===== src/rtl/alu_seq_pkg.sv =====
// Shared types for the lane ALU vector sequencer: FSM state encoding,
// ALU outputControl encodings and the bundled ALU control word.
package alu_seq_pkg;

    typedef enum logic [2:0] {
        S_IDLE,
        S_RD,
        S_EX,
        S_WB,
        S_DONE
    } seq_state_e;

    localparam logic [2:0] ALU_OP_ADDSUB  = 3'b000;
    localparam logic [2:0] ALU_OP_FPADD   = 3'b001;
    localparam logic [2:0] ALU_OP_MUL     = 3'b010;
    localparam logic [2:0] ALU_OP_FPMUL   = 3'b011;
    localparam logic [2:0] ALU_OP_BITWISE = 3'b100;

    typedef struct packed {
        logic [2:0] out_ctrl;
        logic       addsub;
        logic       mux;
        logic [1:0] bitwise;
        logic [1:0] comp;
    } alu_ctrl_t;

endpackage


===== src/rtl/alu_seq_idx_counter.sv =====
// Element index counter for the vector sequencer: synchronous clear,
// increment, and a flag for the last element of the current vector.
module alu_seq_idx_counter #(
    parameter int MAX_VLEN = 32,
    parameter int IDX_W    = $clog2(MAX_VLEN)
) (
    input  logic             clk,
    input  logic             rst_n,
    input  logic             clr,
    input  logic             inc,
    input  logic [IDX_W:0]   vlen,
    output logic [IDX_W-1:0] idx,
    output logic             last
);

    logic [IDX_W-1:0] idx_q;

    always_ff @(posedge clk or negedge rst_n) begin
        if (!rst_n) begin
            idx_q <= '0;
        end else if (clr) begin
            idx_q <= '0;
        end else if (inc) begin
            idx_q <= idx_q + IDX_W'(1);
        end
    end

    // Only meaningful while vlen >= 1, which holds whenever an element is in flight.
    assign last = ({1'b0, idx_q} == (vlen - (IDX_W + 1)'(1)));
    assign idx  = idx_q;

endmodule


===== src/rtl/alu_vector_sequencer.sv =====
// Steps one lane's ALU/register-file pair through the elements of a vector
// instruction (RD -> EX -> WB per element). Optional macro: ALU_SEQ_MASK_EN.
module alu_vector_sequencer
    import alu_seq_pkg::*;
#(
    parameter int WIDTH    = 32,
    parameter int MAX_VLEN = 32
) (
    input  logic                          clk,
    input  logic                          rst_n,
    input  logic                          instr_valid,
    output logic                          instr_ready,
    input  logic [2:0]                    instr_out_ctrl,
    input  logic                          instr_sub,
    input  logic                          instr_use_c,
    input  logic [1:0]                    instr_bitwise,
    input  logic [1:0]                    instr_comp,
    input  logic                          instr_is_cmp,
`ifdef ALU_SEQ_MASK_EN
    input  logic [MAX_VLEN-1:0]           instr_mask,
`endif
    input  logic [$clog2(MAX_VLEN):0]     instr_vlen,
    output logic                          rf_rd_en,
    output logic [$clog2(MAX_VLEN)-1:0]   rf_rd_idx,
    output logic [2:0]                    alu_out_ctrl,
    output logic                          alu_addsub,
    output logic                          alu_mux,
    output logic [1:0]                    alu_bitwise,
    output logic [1:0]                    alu_comp,
    input  logic [WIDTH-1:0]              alu_result,
    input  logic                          alu_pred,
    output logic                          rf_wr_en,
    output logic [$clog2(MAX_VLEN)-1:0]   rf_wr_idx,
    output logic [WIDTH-1:0]              rf_wr_data,
    output logic                          pred_wr_en,
    output logic [$clog2(MAX_VLEN)-1:0]   pred_wr_idx,
    output logic                          pred_wr_bit,
    output logic                          busy,
    output logic                          done
);

    localparam int IDX_W = $clog2(MAX_VLEN);
    localparam logic [IDX_W:0] VLEN_MAX = (IDX_W + 1)'(MAX_VLEN);

    seq_state_e       state_q;
    alu_ctrl_t        ctrl_q;
    logic             is_cmp_q;
    logic [IDX_W:0]   vlen_q;
    logic [WIDTH-1:0] result_q;
    logic             pred_q;
    logic             ready_q;
    logic             busy_q;
    logic             done_q;
    logic             rd_en_q;
    logic             wr_en_q;
    logic             pwr_en_q;

    logic [IDX_W-1:0] idx;
    logic             last;
    logic             elem_en;
    logic [IDX_W:0]   vlen_clamped;

    assign vlen_clamped = (instr_vlen > VLEN_MAX) ? VLEN_MAX : instr_vlen;

    alu_seq_idx_counter #(
        .MAX_VLEN (MAX_VLEN),
        .IDX_W    (IDX_W)
    ) u_idx_counter (
        .clk   (clk),
        .rst_n (rst_n),
        .clr   (state_q == S_DONE),
        .inc   ((state_q == S_WB) && !last),
        .vlen  (vlen_q),
        .idx   (idx),
        .last  (last)
    );

`ifdef ALU_SEQ_MASK_EN
    logic [MAX_VLEN-1:0] mask_q;

    always_ff @(posedge clk or negedge rst_n) begin
        if (!rst_n) begin
            mask_q <= '0;
        end else if (state_q == S_IDLE && instr_valid) begin
            mask_q <= instr_mask;
        end
    end

    assign elem_en = mask_q[idx];
`else
    assign elem_en = 1'b1;
`endif

    // NOTE: every output strobe is a register updated on the transition into
    // its state, so the FSM block uses only non-blocking assignments.
    always_ff @(posedge clk or negedge rst_n) begin
        if (!rst_n) begin
            state_q  <= S_IDLE;
            ctrl_q   <= '0;
            is_cmp_q <= 1'b0;
            vlen_q   <= '0;
            result_q <= '0;
            pred_q   <= 1'b0;
            ready_q  <= 1'b1;
            busy_q   <= 1'b0;
            done_q   <= 1'b0;
            rd_en_q  <= 1'b0;
            wr_en_q  <= 1'b0;
            pwr_en_q <= 1'b0;
        end else begin
            case (state_q)
                S_IDLE: begin
                    if (instr_valid) begin
                        ctrl_q   <= '{out_ctrl: instr_out_ctrl, addsub: instr_sub,
                                      mux: instr_use_c, bitwise: instr_bitwise,
                                      comp: instr_comp};
                        is_cmp_q <= instr_is_cmp;
                        vlen_q   <= vlen_clamped;
                        ready_q  <= 1'b0;
                        busy_q   <= 1'b1;
                        if (vlen_clamped == '0) begin
                            state_q <= S_DONE;
                            done_q  <= 1'b1;
                        end else begin
                            state_q <= S_RD;
                            rd_en_q <= 1'b1;
                        end
                    end
                end
                S_RD: begin
                    rd_en_q <= 1'b0;
                    state_q <= S_EX;
                end
                S_EX: begin
                    // Read data arrived this cycle; capture the ALU output and arm the write.
                    result_q <= alu_result;
                    pred_q   <= alu_pred;
                    wr_en_q  <= !is_cmp_q && elem_en;
                    pwr_en_q <= is_cmp_q && elem_en;
                    state_q  <= S_WB;
                end
                S_WB: begin
                    wr_en_q  <= 1'b0;
                    pwr_en_q <= 1'b0;
                    if (last) begin
                        state_q <= S_DONE;
                        done_q  <= 1'b1;
                    end else begin
                        state_q <= S_RD;
                        rd_en_q <= 1'b1;
                    end
                end
                S_DONE: begin
                    done_q  <= 1'b0;
                    busy_q  <= 1'b0;
                    ready_q <= 1'b1;
                    ctrl_q  <= '0;
                    vlen_q  <= '0;
                    state_q <= S_IDLE;
                end
                default: begin
                    state_q <= S_IDLE;
                end
            endcase
        end
    end

    assign instr_ready  = ready_q;
    assign busy         = busy_q;
    assign done         = done_q;
    assign rf_rd_en     = rd_en_q;
    assign rf_rd_idx    = idx;
    assign alu_out_ctrl = ctrl_q.out_ctrl;
    assign alu_addsub   = ctrl_q.addsub;
    assign alu_mux      = ctrl_q.mux;
    assign alu_bitwise  = ctrl_q.bitwise;
    assign alu_comp     = ctrl_q.comp;
    assign rf_wr_en     = wr_en_q;
    assign rf_wr_idx    = idx;
    assign rf_wr_data   = result_q;
    assign pred_wr_en   = pwr_en_q;
    assign pred_wr_idx  = idx;
    assign pred_wr_bit  = pred_q;

endmodule


===== config.mk =====
export PLATFORM = ihp-sg13g2
export DESIGN_NAME = alu_vector_sequencer
export DESIGN_NICKNAME = d
export VERILOG_FILES = /design/src/rtl/alu_seq_pkg.sv /design/src/rtl/alu_seq_idx_counter.sv /design/src/rtl/alu_vector_sequencer.sv
export SDC_FILE = /design/constraint.sdc
export NUM_CORES = 1
export LEC_CHECK = 0
export BUFFER_PORTS_ARGS = -buffer_cell sg13g2_buf_1
export CORE_MARGIN = 25
export CORE_UTILIZATION = 53
export DETAILED_ROUTE_END_ITERATION = 10
export PLACE_DENSITY = 0.87
export SLEW_MARGIN = 20
export SYNTH_ARGS = -nofsm -noshare
export SYNTH_HDL_FRONTEND = slang
export SYNTH_SLANG_ARGS = --single-unit
export TNS_END_PERCENT = 50

===== constraint.sdc =====
create_clock -name clk -period 3.77 [get_ports clk]
set_clock_uncertainty 0.05 [all_clocks]
set_input_delay 0.377 -clock clk [delete_from_list [all_inputs] [get_ports clk]]
set_output_delay 0.377 -clock clk [all_outputs]
set_load 0.02 [all_outputs]

# Word level (Yosys, flattened, before mapping)
# Cells that the tools add are included.
# op_classes
n_eq_ne,10
n_reduce_logical,14
n_lt_le_gt_ge,1
muxes,25
addsub,2
# ops
operator,count
9-bit one-hot mux with 2 select lines,1
6-bit 2-to-1 mux,2
3-bit one-hot mux with 4 select lines,1
6-bit one-hot mux with 2 select lines,1
5-bit 2-to-1 mux,2
"2-bit != test, second input constant",5
3-bit 2-to-1 mux,3
9-bit 2-to-1 mux,1
1-bit 2-to-1 mux,8
1-bit one-hot mux with 2 select lines,4
4-bit AND reduction,2
"3-bit by 2-bit equality test with 1-bit output, second input constant",2
5-bit by 6-bit equality test with 1-bit output,1
"6-bit greater-than comparator, second input constant",1
6-bit logical NOT,1
1-bit one-hot mux with 3 select lines,2
2-bit nonzero test,3
3-bit nonzero test,2
"6-bit by 1-bit subtractor with 6-bit output, second input constant",1
"5-bit by 1-bit adder with 5-bit output, second input constant",1
2-bit AND reduction,2
"3-bit by 1-bit equality test with 1-bit output, second input constant",1
"3-bit equality test, second input constant",1
3-bit logical NOT,1
2 further kinds,3
# totals
inputBits,52
reg_bits,63
out_inout_bits,63

# Depth between registers and ports, before layout
# Gate-level depths: netlist of the first run.
# logic_depth
ltp_word,6
ltp_mapped,7

# Hierarchy
# Synthesis of the first run repeated with hierarchy kept, for this count alone.
# hier_totals
hier_cells,239
hier_area_um2,5064.0
# by_module_without_submodules
mod,area_per_inst_um2,cells_per_inst,n_inst
alu_vector_sequencer,4450.7,198,1
alu_seq_idx_counter,613.3,41,1

# Least setup slack after synthesis of the first run
# OpenSTA, ideal clock, no wires.
# synth_timing
kind,reg-to-reg
from,reg u_idx_counter.idx_q[1] (netlist: u_idx_counter.idx[1])
to,reg rd_en_q (netlist: rf_rd_en)
path_slack_ps,2536
path_buffers,1
arrival_time_ps,1060
path_stages_with_launch,8
path_cell_list,dfrbpq_1 > xnor2_1 > mux2_1 > o21ai_1 > or4_1 > buf_4 > a221oi_1 > a21oi_1
# synth_between
elab_chain_cells,3
# synth_rtl
element,line_no,text
"start, declared",alu_seq_idx_counter.sv:16,logic [IDX_W-1:0] idx_q;
"start signal, assigned",alu_seq_idx_counter.sv:24,idx_q <= idx_q + IDX_W'(1);
5-bit by 6-bit equality test with 1-bit output,alu_seq_idx_counter.sv:29,"assign last = ({1'b0, idx_q} == (vlen - (IDX_W + 1)'(1)));"
2-bit != test (no source line),--,
4-bit AND reduction (no source line),--,
"end signal, assigned",alu_vector_sequencer.sv:107,rd_en_q <= 1'b0;
"end signal, assigned",alu_vector_sequencer.sv:126,rd_en_q <= 1'b1;
"end signal, assigned",alu_vector_sequencer.sv:131,rd_en_q <= 1'b0;
"end, declared",alu_vector_sequencer.sv:54,logic rd_en_q;
# Every way passes these cells.
# A chain may end at the register's enable or synchronous reset.

# Worst setup path after layout of the first run
# layout_timing
from,reg state_q[2]
to,reg result_q[22] (netlist: rf_wr_data[22])
# layout_between
elab_chain_cells,1
# layout_rtl
element,line_no,text
"start, declared",alu_vector_sequencer.sv:45,seq_state_e state_q;
"start signal, assigned",alu_vector_sequencer.sv:98,state_q <= S_IDLE;
"start signal, assigned",alu_vector_sequencer.sv:122,state_q <= S_DONE;
"start signal, assigned",alu_vector_sequencer.sv:125,state_q <= S_RD;
3-bit by 2-bit equality test with 1-bit output,alu_vector_sequencer.sv:111,case (state_q)
"end signal, assigned",alu_vector_sequencer.sv:136,result_q <= alu_result;
"end, declared",alu_vector_sequencer.sv:49,logic [WIDTH-1:0] result_q;
# Every way passes these cells.

==> results of run 1 <==
-- metrics by stage --
step           worst slack (ns)  std cells  hold slack (ns)  power [W]
6_report                   2.05        372            0.174    0.00291
2_1_floorplan              2.54        236            0.238    0.00212
3_5_place_dp               2.07        354            0.230    0.00244
4_1_cts                    2.05        372            0.164    0.00294
3_3_place_gp               2.16        354            0.218    0.00240
5_1_grt                    1.95        372            0.153    0.00308
-- power by group through the flow --
stage	registers, W	logic, W	clock network (W)
2_1_floorplan	0.00163	0.000495	0
3_3_place_gp	0.00150	0.000905	0
3_5_place_dp	0.00151	0.000934	0
4_1_cts	0.00150	0.000938	0.000503
5_1_grt	0.00153	0.00101	0.000535
6_report	0.00150	0.000921	0.000495
-- flip-flops by register name, indices dropped and copies added, names as in the netlist, 2 cells and up --
name	flops
u_idx_counter.idx	5
alu_bitwise	2
vlen_q	6
state_q	3
rf_wr_data	32
alu_comp	2
alu_out_ctrl	3
-- final timing paths --
kind	slack [ns]	startpoint	to
max in group asynchronous	2.85	rst_n	vlen_q[2]
min in group asynchronous	0.26	rst_n	rf_rd_en
hold reg to reg	0.23	alu_comp[0]	alu_comp[0]
hold / removal	0.17	instr_comp[0]	alu_comp[0]
setup / recovery	2.05	state_q[2]	rf_wr_data[22]
setup reg to reg	2.05	state_q[2]	rf_wr_data[22]
-- cell usage after synthesis, types with 3 or more instances --
cell and n:
a21o_1 6, a21oi_1 6, a22oi_1 6, and3_1 3, and4_1 3, buf_1 15, buf_2 4, dfrbpq_1 63
inv_1 13, mux2_1 37, nand2_1 24, nand2b_1 8, nor2_1 5, nor2b_1 3, nor3_1 3, nor4_1 4
o21ai_1 19, xnor2_1 3
-- per-layer routing --
layer / track usage (%) / vias up / part of all wire [%]
Metal5: 0 / - / 0
Metal4: 0.149 / 0 / 3.0
Metal3: 9.32 / 53 / 36
Metal2: 20.8 / 979 / 61
Metal1: - / 1134 / -
-- worst reg2reg max path, stage by stage, from the launching register on --
cell and delay (ns):
dfrbpq_1 0.22, nand2b_1 0.20, nor2_2 0.19, buf_1 0.21, buf_1 0.24, buf_1 0.26, mux2_1 0.22
-- cell usage in the layout (no fill, tap or decap), types with 2 or more instances in the layout --
cell type and instances:
nor2b_1 3, buf_8 16, o21ai_1 19, a21o_1 6, a21oi_1 6, a221oi_1 2, nand2_1 24, nor4_2 2
inv_1 14, mux2_1 37, buf_1 139, nor3_1 3, nor4_1 4, dfrbpq_1 63, and3_1 3, xnor2_1 3
and4_1 3, a22oi_1 6, nand2b_1 8, nor2_1 5
-- area by class of cell --
type	instances	area, um2
Clock buffer	17	392
Clock inverter	1	5.44
Fill cell	443	2880
Inverter	13	70.8
Multi-Input combinational cell	139	1680
Sequential cell	63	3090
Timing Repair Buffer	139	1010
-- logic make-up after synthesis --
kind of cell	Yosys count	share of synthesized area, %
AO/OA/AOI/OAI	39	7.93
buffers and inverters	34	4.89
XOR/XNOR	3	0.870
multiplexers	37	13.4
AND/OR/NAND/NOR	60	11.3
flip-flops	63	61.6
==> flow_summary.json, run 1 <==
{
  "cts-buffers-inserted": 17,
  "cts_tree": "built",
  "drt-total-wl_mm": 11.1,
  "crit_path_frequent_cell": "buf_1",
  "grt_first_pass_wirelength_mm": 16.5,
  "drv_cap": 0,
  "synth_top_cell_by_area": "dfrbpq_1",
  "tightest_slew_ns": 0.248,
  "fin_area_um2": 6240,
  "drt_iter0_markers": 138,
  "wl_metal3_mm": 4.04,
  "place_area_um2": 5840,
  "hold_violations": 0,
  "postCtsSetupRepairBufs": 0,
  "fin_crit_ns": 1.72,
  "combPwrFrac_pct": 31.6,
  "ys_top_cells_by_area": "dfrbpq_1 62%, mux2_1 13%, nand2_1 3.5%",
  "setup_viol": 0,
  "core_um2": 9120,
  "h-tree-depth": 4,
  "start_kind": "flop",
  "routedWlPerCell_um": 30.0,
  "tapCellCount": 0,
  "clock_sinks": 63,
  "drt-metal2-wl_mm": 6.77,
  "initial_core_util_pct": 54.9,
  "drc": 0,
  "post-route-util_pct": 68.4,
  "hold_buffers": 0,
  "slowest_stage": "buf_1",
  "final_antenna_net_count": 0,
  "fin_nets": 425,
  "rsz0062_at_grt": "false",
  "p_per_area_nw_per_um2": 467,
  "yosysSeqAreaShare_pct": 61.6,
  "max-vdd-ir-drop_mv": 3.33,
  "finalCritPeriodShare_pct": 45.7,
  "yosys_warnings": 1,
  "violations": "fanout limit",
  "drv_fanout": 1,
  "portBuffers": 114,
  "antenna_found_initial": 0,
  "p_clk_share_pct": 17.0,
  "cp.depth": 6,
  "grt_use_total_pct": 7.21,
  "finalSetupTns_ns": 0,
  "switching_share_pct": 28.8,
  "grt_pass1_vias": 2197,
  "setup.worst_path.end_class": "flop",
  "synthFlopType": "dfrbpq_1",
  "routed_via_density": 5.82,
  "grt_max_degree": 17,
  "clk_latency_ns": 0.33,
  "cp_slowest_stage_delay_ns": 0.26,
  "place_congestion": 0.535,
  "clk_path_buf_depth": 2,
  "fmax_mhz": 581,
  "worstPathRequired_ns": 3.93,
  "critical_path_class": "reg2reg",
  "cts_resized": 0,
  "vias": 2166,
  "p_switching_w": 0.000838,
  "rows": 25,
  "cp_max_fo": 8,
  "r2r_cells": 6,
  "syn_nets": 288,
  "dieArea_um2": 21700,
  "metal4WireLength_um": 340,
  "netlist_area_um2": 5010,
  "diodes": 0,
  "cts_root_buf": "buf_4",
  "syn_inst": 236,
  "worstPathArrival_ns": 1.88,
  "io_pins": 115,
  "place_hpwl_mm": 9.12,
  "die_x_um": 147,
  "p_int_w": 0.00207,
  "cp_num_buf_inv": 3,
  "drive_above_1_share_pct": 5.38,
  "area_growth_pct": 24.6,
  "ys_ff_latch": 63,
  "first_pass_iters": 4,
  "synth_top_area_share_pct": 61.6,
  "die_h_um": 147,
  "seqPwrFrac_pct": 51.4,
  "synth_cell_type_count": 26,
  "cp_top_family": "buffers and inverters",
  "hold_path_class": "in2reg",
  "path_cells": "nand2b_1, nor2_2, buf_1, buf_1, buf_1, mux2_1",
  "overflow": 0,
  "relSlewSlack_pct": 90.1,
  "avgSynthCellArea_um2": 21.2,
  "min_delay_path_depth": 3,
  "finalMaxSlewViolations": 0,
  "p_leak_nw": 216,
  "clk_pin_slew_ns": 0.03,
  "status": "complete, but fails checks"
}
No activity file was read; power rests on OpenSTA's default activity.
==> run 2, diff against run 1 <==
ABC_AREA = 1   (was not set)
CORE_UTILIZATION = 50   (was 53)
PLACE_DENSITY = 0.83   (was 0.87)
clock period = 1.6 ns   (was 3.77 ns; I/O delays follow)
==> flow_summary.json, run 2 <==
{
  "setup_viol": 0,
  "antenna_found_initial": 0,
  "hold_ws_ns": 0.0252,
  "layout_common_cells": "134 x buf_1, 63 x dfrbpq_1, 49 x dlygate4sd3_1",
  "rrSetupSlack_ns": 0.35,
  "tapCellCount": 0,
  "wl_metal3_mm": 5.20,
  "finalSetupTns_ns": 0,
  "startpoint": "state_q[1]",
  "core_um2": 9810,
  "worstPathArrival_ns": 1.39,
  "status": "complete, but fails checks",
  "hold_buffers": 49,
  "portBuffers": 114,
  "synth_most_common_cell": "dfrbpq_1",
  "vias": 2508,
  "cts_root_buf": "buf_4",
  "cts_resized": 0,
  "drv_fanout": 1,
  "critical_path_class": "reg2reg",
  "dp.cells": 386,
  "io_pins": 115,
  "reg2reg_from": "state_q[1]",
  "drt-total-wl_mm": 13.0,
  "drc": 0,
  "tightest_slew_ns": 0.232,
  "syn_nets": 319,
  "cp_max_fo": 8,
  "p_int_w": 0.00491,
  "synth_comb_area_leader": "simple AND/OR/NAND/NOR gates",
  "synth_compound_area_share_pct": 6.39,
  "synth_top_cell_by_area": "dfrbpq_1",
  "grt_first_pass_wirelength_mm": 19.3,
  "routed_via_density": 5.54,
  "drt-metal2-wl_mm": 7.33,
  "drt_iter0_markers": 177,
  "synthMuxAreaShare_pct": 11.8,
  "post-route-util_pct": 72.4,
  "final_antenna_net_count": 0,
  "syn_inst": 267,
  "hold_violations": 0,
  "initial_core_util_pct": 51.5,
  "postCtsSetupRepairBufs": 0,
  "p_per_area_nw_per_um2": 995,
  "grt_max_degree": 17,
  "cts_tree": "built",
  "fmax_mhz": 803,
  "switching_share_pct": 30.6,
  "hold_path_class": "in2reg",
  "first_pass_iters": 4,
  "synthFlopType": "dfrbpq_1",
  "relSlewSlack_pct": 90.7,
  "h-tree-depth": 4,
  "nFillCells": 405,
  "rsz0062_at_grt": "false",
  "start_kind": "flop",
  "place_hpwl_mm": 8.74,
  "p_clk_share_pct": 16.8,
  "finalMaxSlewViolations": 0,
  "violations": "fanout limit",
  "grt_pass1_vias": 2572,
  "finalCritPeriodShare_pct": 77.9,
  "drv_cap": 0,
  "max-vdd-ir-drop_mv": 7.94,
  "metal4WireLength_um": 467,
  "drive_above_1_share_pct": 7.95,
  "seqPwrFrac_pct": 49.3,
  "overflow": 0,
  "dieArea_um2": 22700,
  "fin_nets": 506,
  "combPwrFrac_pct": 33.9,
  "yosysSeqAreaShare_pct": 61.1,
  "synth_top_area_share_pct": 61.1,
  "cts-buffers-inserted": 17,
  "synth_commonest_cells": "63 x dfrbpq_1, 34 x inv_1, 33 x mux2_1, 33 x nand2_1, 24 x o21ai_1",
  "largest_register_ffs": 32,
  "instances_no_fill": 453,
  "synth_xor_area_share_pct": 0.574,
  "clock_sinks": 63,
  "synth_cell_type_count": 21,
  "yosys_warnings": 1,
  "clk_path_buf_depth": 2,
  "final_common_cell": "buf_1",
  "p_leak_nw": 232,
  "power.total_w": 0.00707,
  "maxUsedRoutingLayer": "Metal4",
  "min_from": "instr_valid",
  "ys_top_cells_by_area": "dfrbpq_1 61%, mux2_1 12%, nand2_1 4.7%",
  "ys_ff_latch": 63,
  "fin_crit_ns": 1.25,
  "die_x_um": 151,
  "routedWlPerCell_um": 28.7,
  "avgSynthCellArea_um2": 18.9,
  "place_congestion": 0.532,
  "synth_simple_gate_area_share_pct": 13.6,
  "die_h_um": 151,
  "clk_latency_ns": 0.33,
  "p_switching_w": 0.00216,
  "rows": 26,
  "grt_use_total_pct": 8.10,
  "setup.worst_path.end_class": "flop",
  "area_growth_pct": 40.6,
  "worstPathRequired_ns": 1.74,
  "diodes": 0,
  "clk_pin_slew_ns": 0.03,
  "netlist_area_um2": 5050
}
==> run 2: changes by cell type after synthesis, moves of 6 or more <==
cell	before	now
nor2_1	5	15
nand3_1	1	11
nor2_2	1	9
a21o_1	6	0
nand2_2	0	6
nand2_1	24	33
inv_1	13	34
a22oi_1	6	0
==> run 2: final timing paths <==
check / to / depth (start not counted)
worst max-delay path: vlen_q[1] / 11
worst min-delay path: state_q[0] / 3
worst max register to register: vlen_q[1] / 11
worst min register to register: done / 2
max in group asynchronous: u_idx_counter.idx[2] / 3
min in group asynchronous: alu_out_ctrl[2] / 1
==> run 2: per-stage QoR <==
step / area [um2] / setup WS, ns
final: 7110 / 0.354
after global routing: 7110 / 0.246
after floorplan: 5050 / 0.525
after global placement: 5910 / 0.467
after CTS: 7110 / 0.405
after detailed placement: 5910 / 0.425
==> run 2: per-layer routing <==
layer	global-route usage, %	vias up
Metal1	-	1284
Metal2	21.7	1141
Metal3	11.5	83
Metal4	0.413	0
Metal5	0	-
==> run 2: cell families after synthesis <==
logic type	count (synthesis)
AOI/OAI and AO/OA	35
xor gates and xnor gates	2
buffers and inverters	52
DFF	63
muxes	33
and+or+nand+nor	82
==> run 2: layout make-up <==
| class | instances | area, um2 | area share, % |
|---|---|---|---|
| Clock buffer | 17 | 392 | 5.51 |
| Clock inverter | 1 | 5.44 | 0.0766 |
| Timing Repair Buffer | 184 | 1790 | 25.1 |
| Multi-Input combinational cell | 152 | 1640 | 23.0 |
| Inverter | 36 | 200 | 2.81 |
| Sequential cell | 63 | 3090 | 43.4 |
==> run 2: critical path, cell delays in order (launching register included) <==
cell,delay (ns)
dfrbpq_1,0.19
inv_1,0.05
nand2_1,0.07
nor2_2,0.06
inv_1,0.05
nor2_2,0.03
inv_1,0.06
nand2_2,0.09
inv_1,0.10
buf_1,0.17
nand3_1,0.12
o21ai_1,0.06
==> run 2: power by group through the flow <==
stage / registers (W) / logic (W) / clock network, W
4_1_cts: 0.00347 / 0.00238 / 0.00119
6_report: 0.00349 / 0.00240 / 0.00119
2_1_floorplan: 0.00378 / 0.00128 / 0
5_1_grt: 0.00356 / 0.00265 / 0.00126
3_3_place_gp: 0.00346 / 0.00225 / 0
3_5_place_dp: 0.00348 / 0.00230 / 0
==> run 3, diff against run 2 <==
ABC_AREA = 0   (was 1)
clock period = 1.17 ns   (was 1.6 ns; I/O delays follow)
==> flow_summary.json, run 3 (synthesis gave the netlist of run 1 again) <==
{
  "h-tree-depth": 4,
  "worstPathArrival_ns": 1.56,
  "relSlewSlack_pct": 90.0,
  "die_h_um": 150,
  "diodes": 0,
  "cp_top_family": "multiplexers",
  "finalCritPeriodShare_pct": 120,
  "clk_latency_ns": 0.33,
  "die_x_um": 150,
  "cts_tree": "built",
  "p_leak_nw": 210,
  "post-route-util_pct": 77.1,
  "vias": 2536,
  "drv_cap": 0,
  "finalMaxSlewViolations": 0,
  "grt_max_degree": 17,
  "finalSetupTns_ns": -1.65,
  "grt_pass1_vias": 2635,
  "dp.cells": 372,
  "place_hpwl_mm": 8.89,
  "antenna_found_initial": 0,
  "setup_ws_ns": -0.235,
  "clk_path_buf_depth": 2,
  "cp_num_buf_inv": 2,
  "max-vdd-ir-drop_mv": 13.6,
  "fmax_mhz": 712,
  "slowest_stage": "dfrbpq_2",
  "fin_nets": 503,
  "final_common_cell": "buf_1",
  "drt-total-wl_mm": 13.1,
  "status": "complete, but fails checks",
  "clk_pin_slew_ns": 0.03,
  "initial_core_util_pct": 51.3,
  "hold_ws_ns": 0.0438,
  "rows": 26,
  "area_growth_pct": 50.3,
  "worstPathRequired_ns": 1.33,
  "routed_via_density": 5.47,
  "rrSetupSlack_ns": -0.23,
  "cp_max_fo": 4,
  "hold_violations": 0,
  "instances_no_fill": 464,
  "setup_viol": 9,
  "drv_fanout": 1,
  "portBuffers": 114,
  "hold_path_class": "in2async",
  "first_pass_iters": 4,
  "routedWlPerCell_um": 28.1,
  "cts-buffers-inserted": 17,
  "overflow": 0,
  "critical_path_class": "reg2reg",
  "path_cells": "buf_1, xnor2_1, mux2_1, o21ai_1, or4_1, buf_1, and4_1, mux2_1",
  "grt_use_total_pct": 8.09,
  "layout_common_cells": "162 x buf_1, 56 x dfrbpq_1, 50 x dlygate4sd3_1",
  "core_um2": 9770,
  "place_ws_ns": -0.198,
  "clock_sinks": 63,
  "drt-metal2-wl_mm": 7.74,
  "largest_register_ffs": 32,
  "io_pins": 115,
  "final_antenna_net_count": 0,
  "wl_metal3_mm": 4.87,
  "rsz0062_at_grt": "true",
  "dieArea_um2": 22500,
  "drc": 0,
  "start_kind": "flop",
  "cp_slowest_stage_delay_ns": 0.20,
  "setup.worst_path.end_class": "flop",
  "cts_root_buf": "buf_4",
  "maxUsedRoutingLayer": "Metal4",
  "violations": "fanout limit, setup timing",
  "p_per_area_nw_per_um2": 1340,
  "drt_iter0_markers": 187,
  "tightest_slew_ns": 0.250,
  "fin_crit_ns": 1.40,
  "tapCellCount": 0,
  "grt_first_pass_wirelength_mm": 19.4,
  "place_congestion": 0.570,
  "metal4WireLength_um": 442,
  "drive_above_1_share_pct": 11.2
}
-- run 3: what timing repair did --
item,CTS,global route
hold endpoints to repair,50,0
setup endpoints to repair,9,26
pin swaps,1,5
setup buffers,4,6
resized for setup,1,9
hold buffers,50,0
-- run 3: final cells by class --
cell class | instances | area, um2
fill | 371 | 2240
clock inverter | 1 | 5.44
clock buffer | 31 | 494
inverter | 13 | 70.8
sequential | 63 | 3100
timing repair buffer | 217 | 2140
multi-input combinational | 139 | 1720
-- run 3: layer usage --
| metal | vias to the layer above | track usage (%) |
|---|---|---|
| Metal1 | 1303 | - |
| Metal2 | 1160 | 23.2 |
| Metal3 | 73 | 10.4 |
| Metal4 | 0 | 0.334 |
| Metal5 | - | 0 |
-- run 3: worst paths after layout --
check	cells past startpoint	start	to
worst min register to register	2	alu_out_ctrl[0]	alu_out_ctrl[0]
min in group clk	2	alu_out_ctrl[0]	alu_out_ctrl[0]
max in group asynchronous	3	rst_n	rf_wr_data[10]
worst min-delay path	1	rst_n	vlen_q[5]
worst max register to register	8	vlen_q[1]	u_idx_counter.idx[3]
worst max-delay path	8	vlen_q[1]	u_idx_counter.idx[3]
-- run 3: metrics by stage --
step,power (W),cell area (um2)
4_1_cts,0.0100,7440
3_3_place_gp,0.00794,6080
6_report,0.0101,7530
2_1_floorplan,0.00689,5040
3_5_place_dp,0.00808,6080
5_1_grt,0.0107,7530
-- run 3: report_power, final --
part	internal, W	switching, W
sequential	0.00440	0.000418
clock	0.00116	0.000622
combinational	0.00161	0.00190
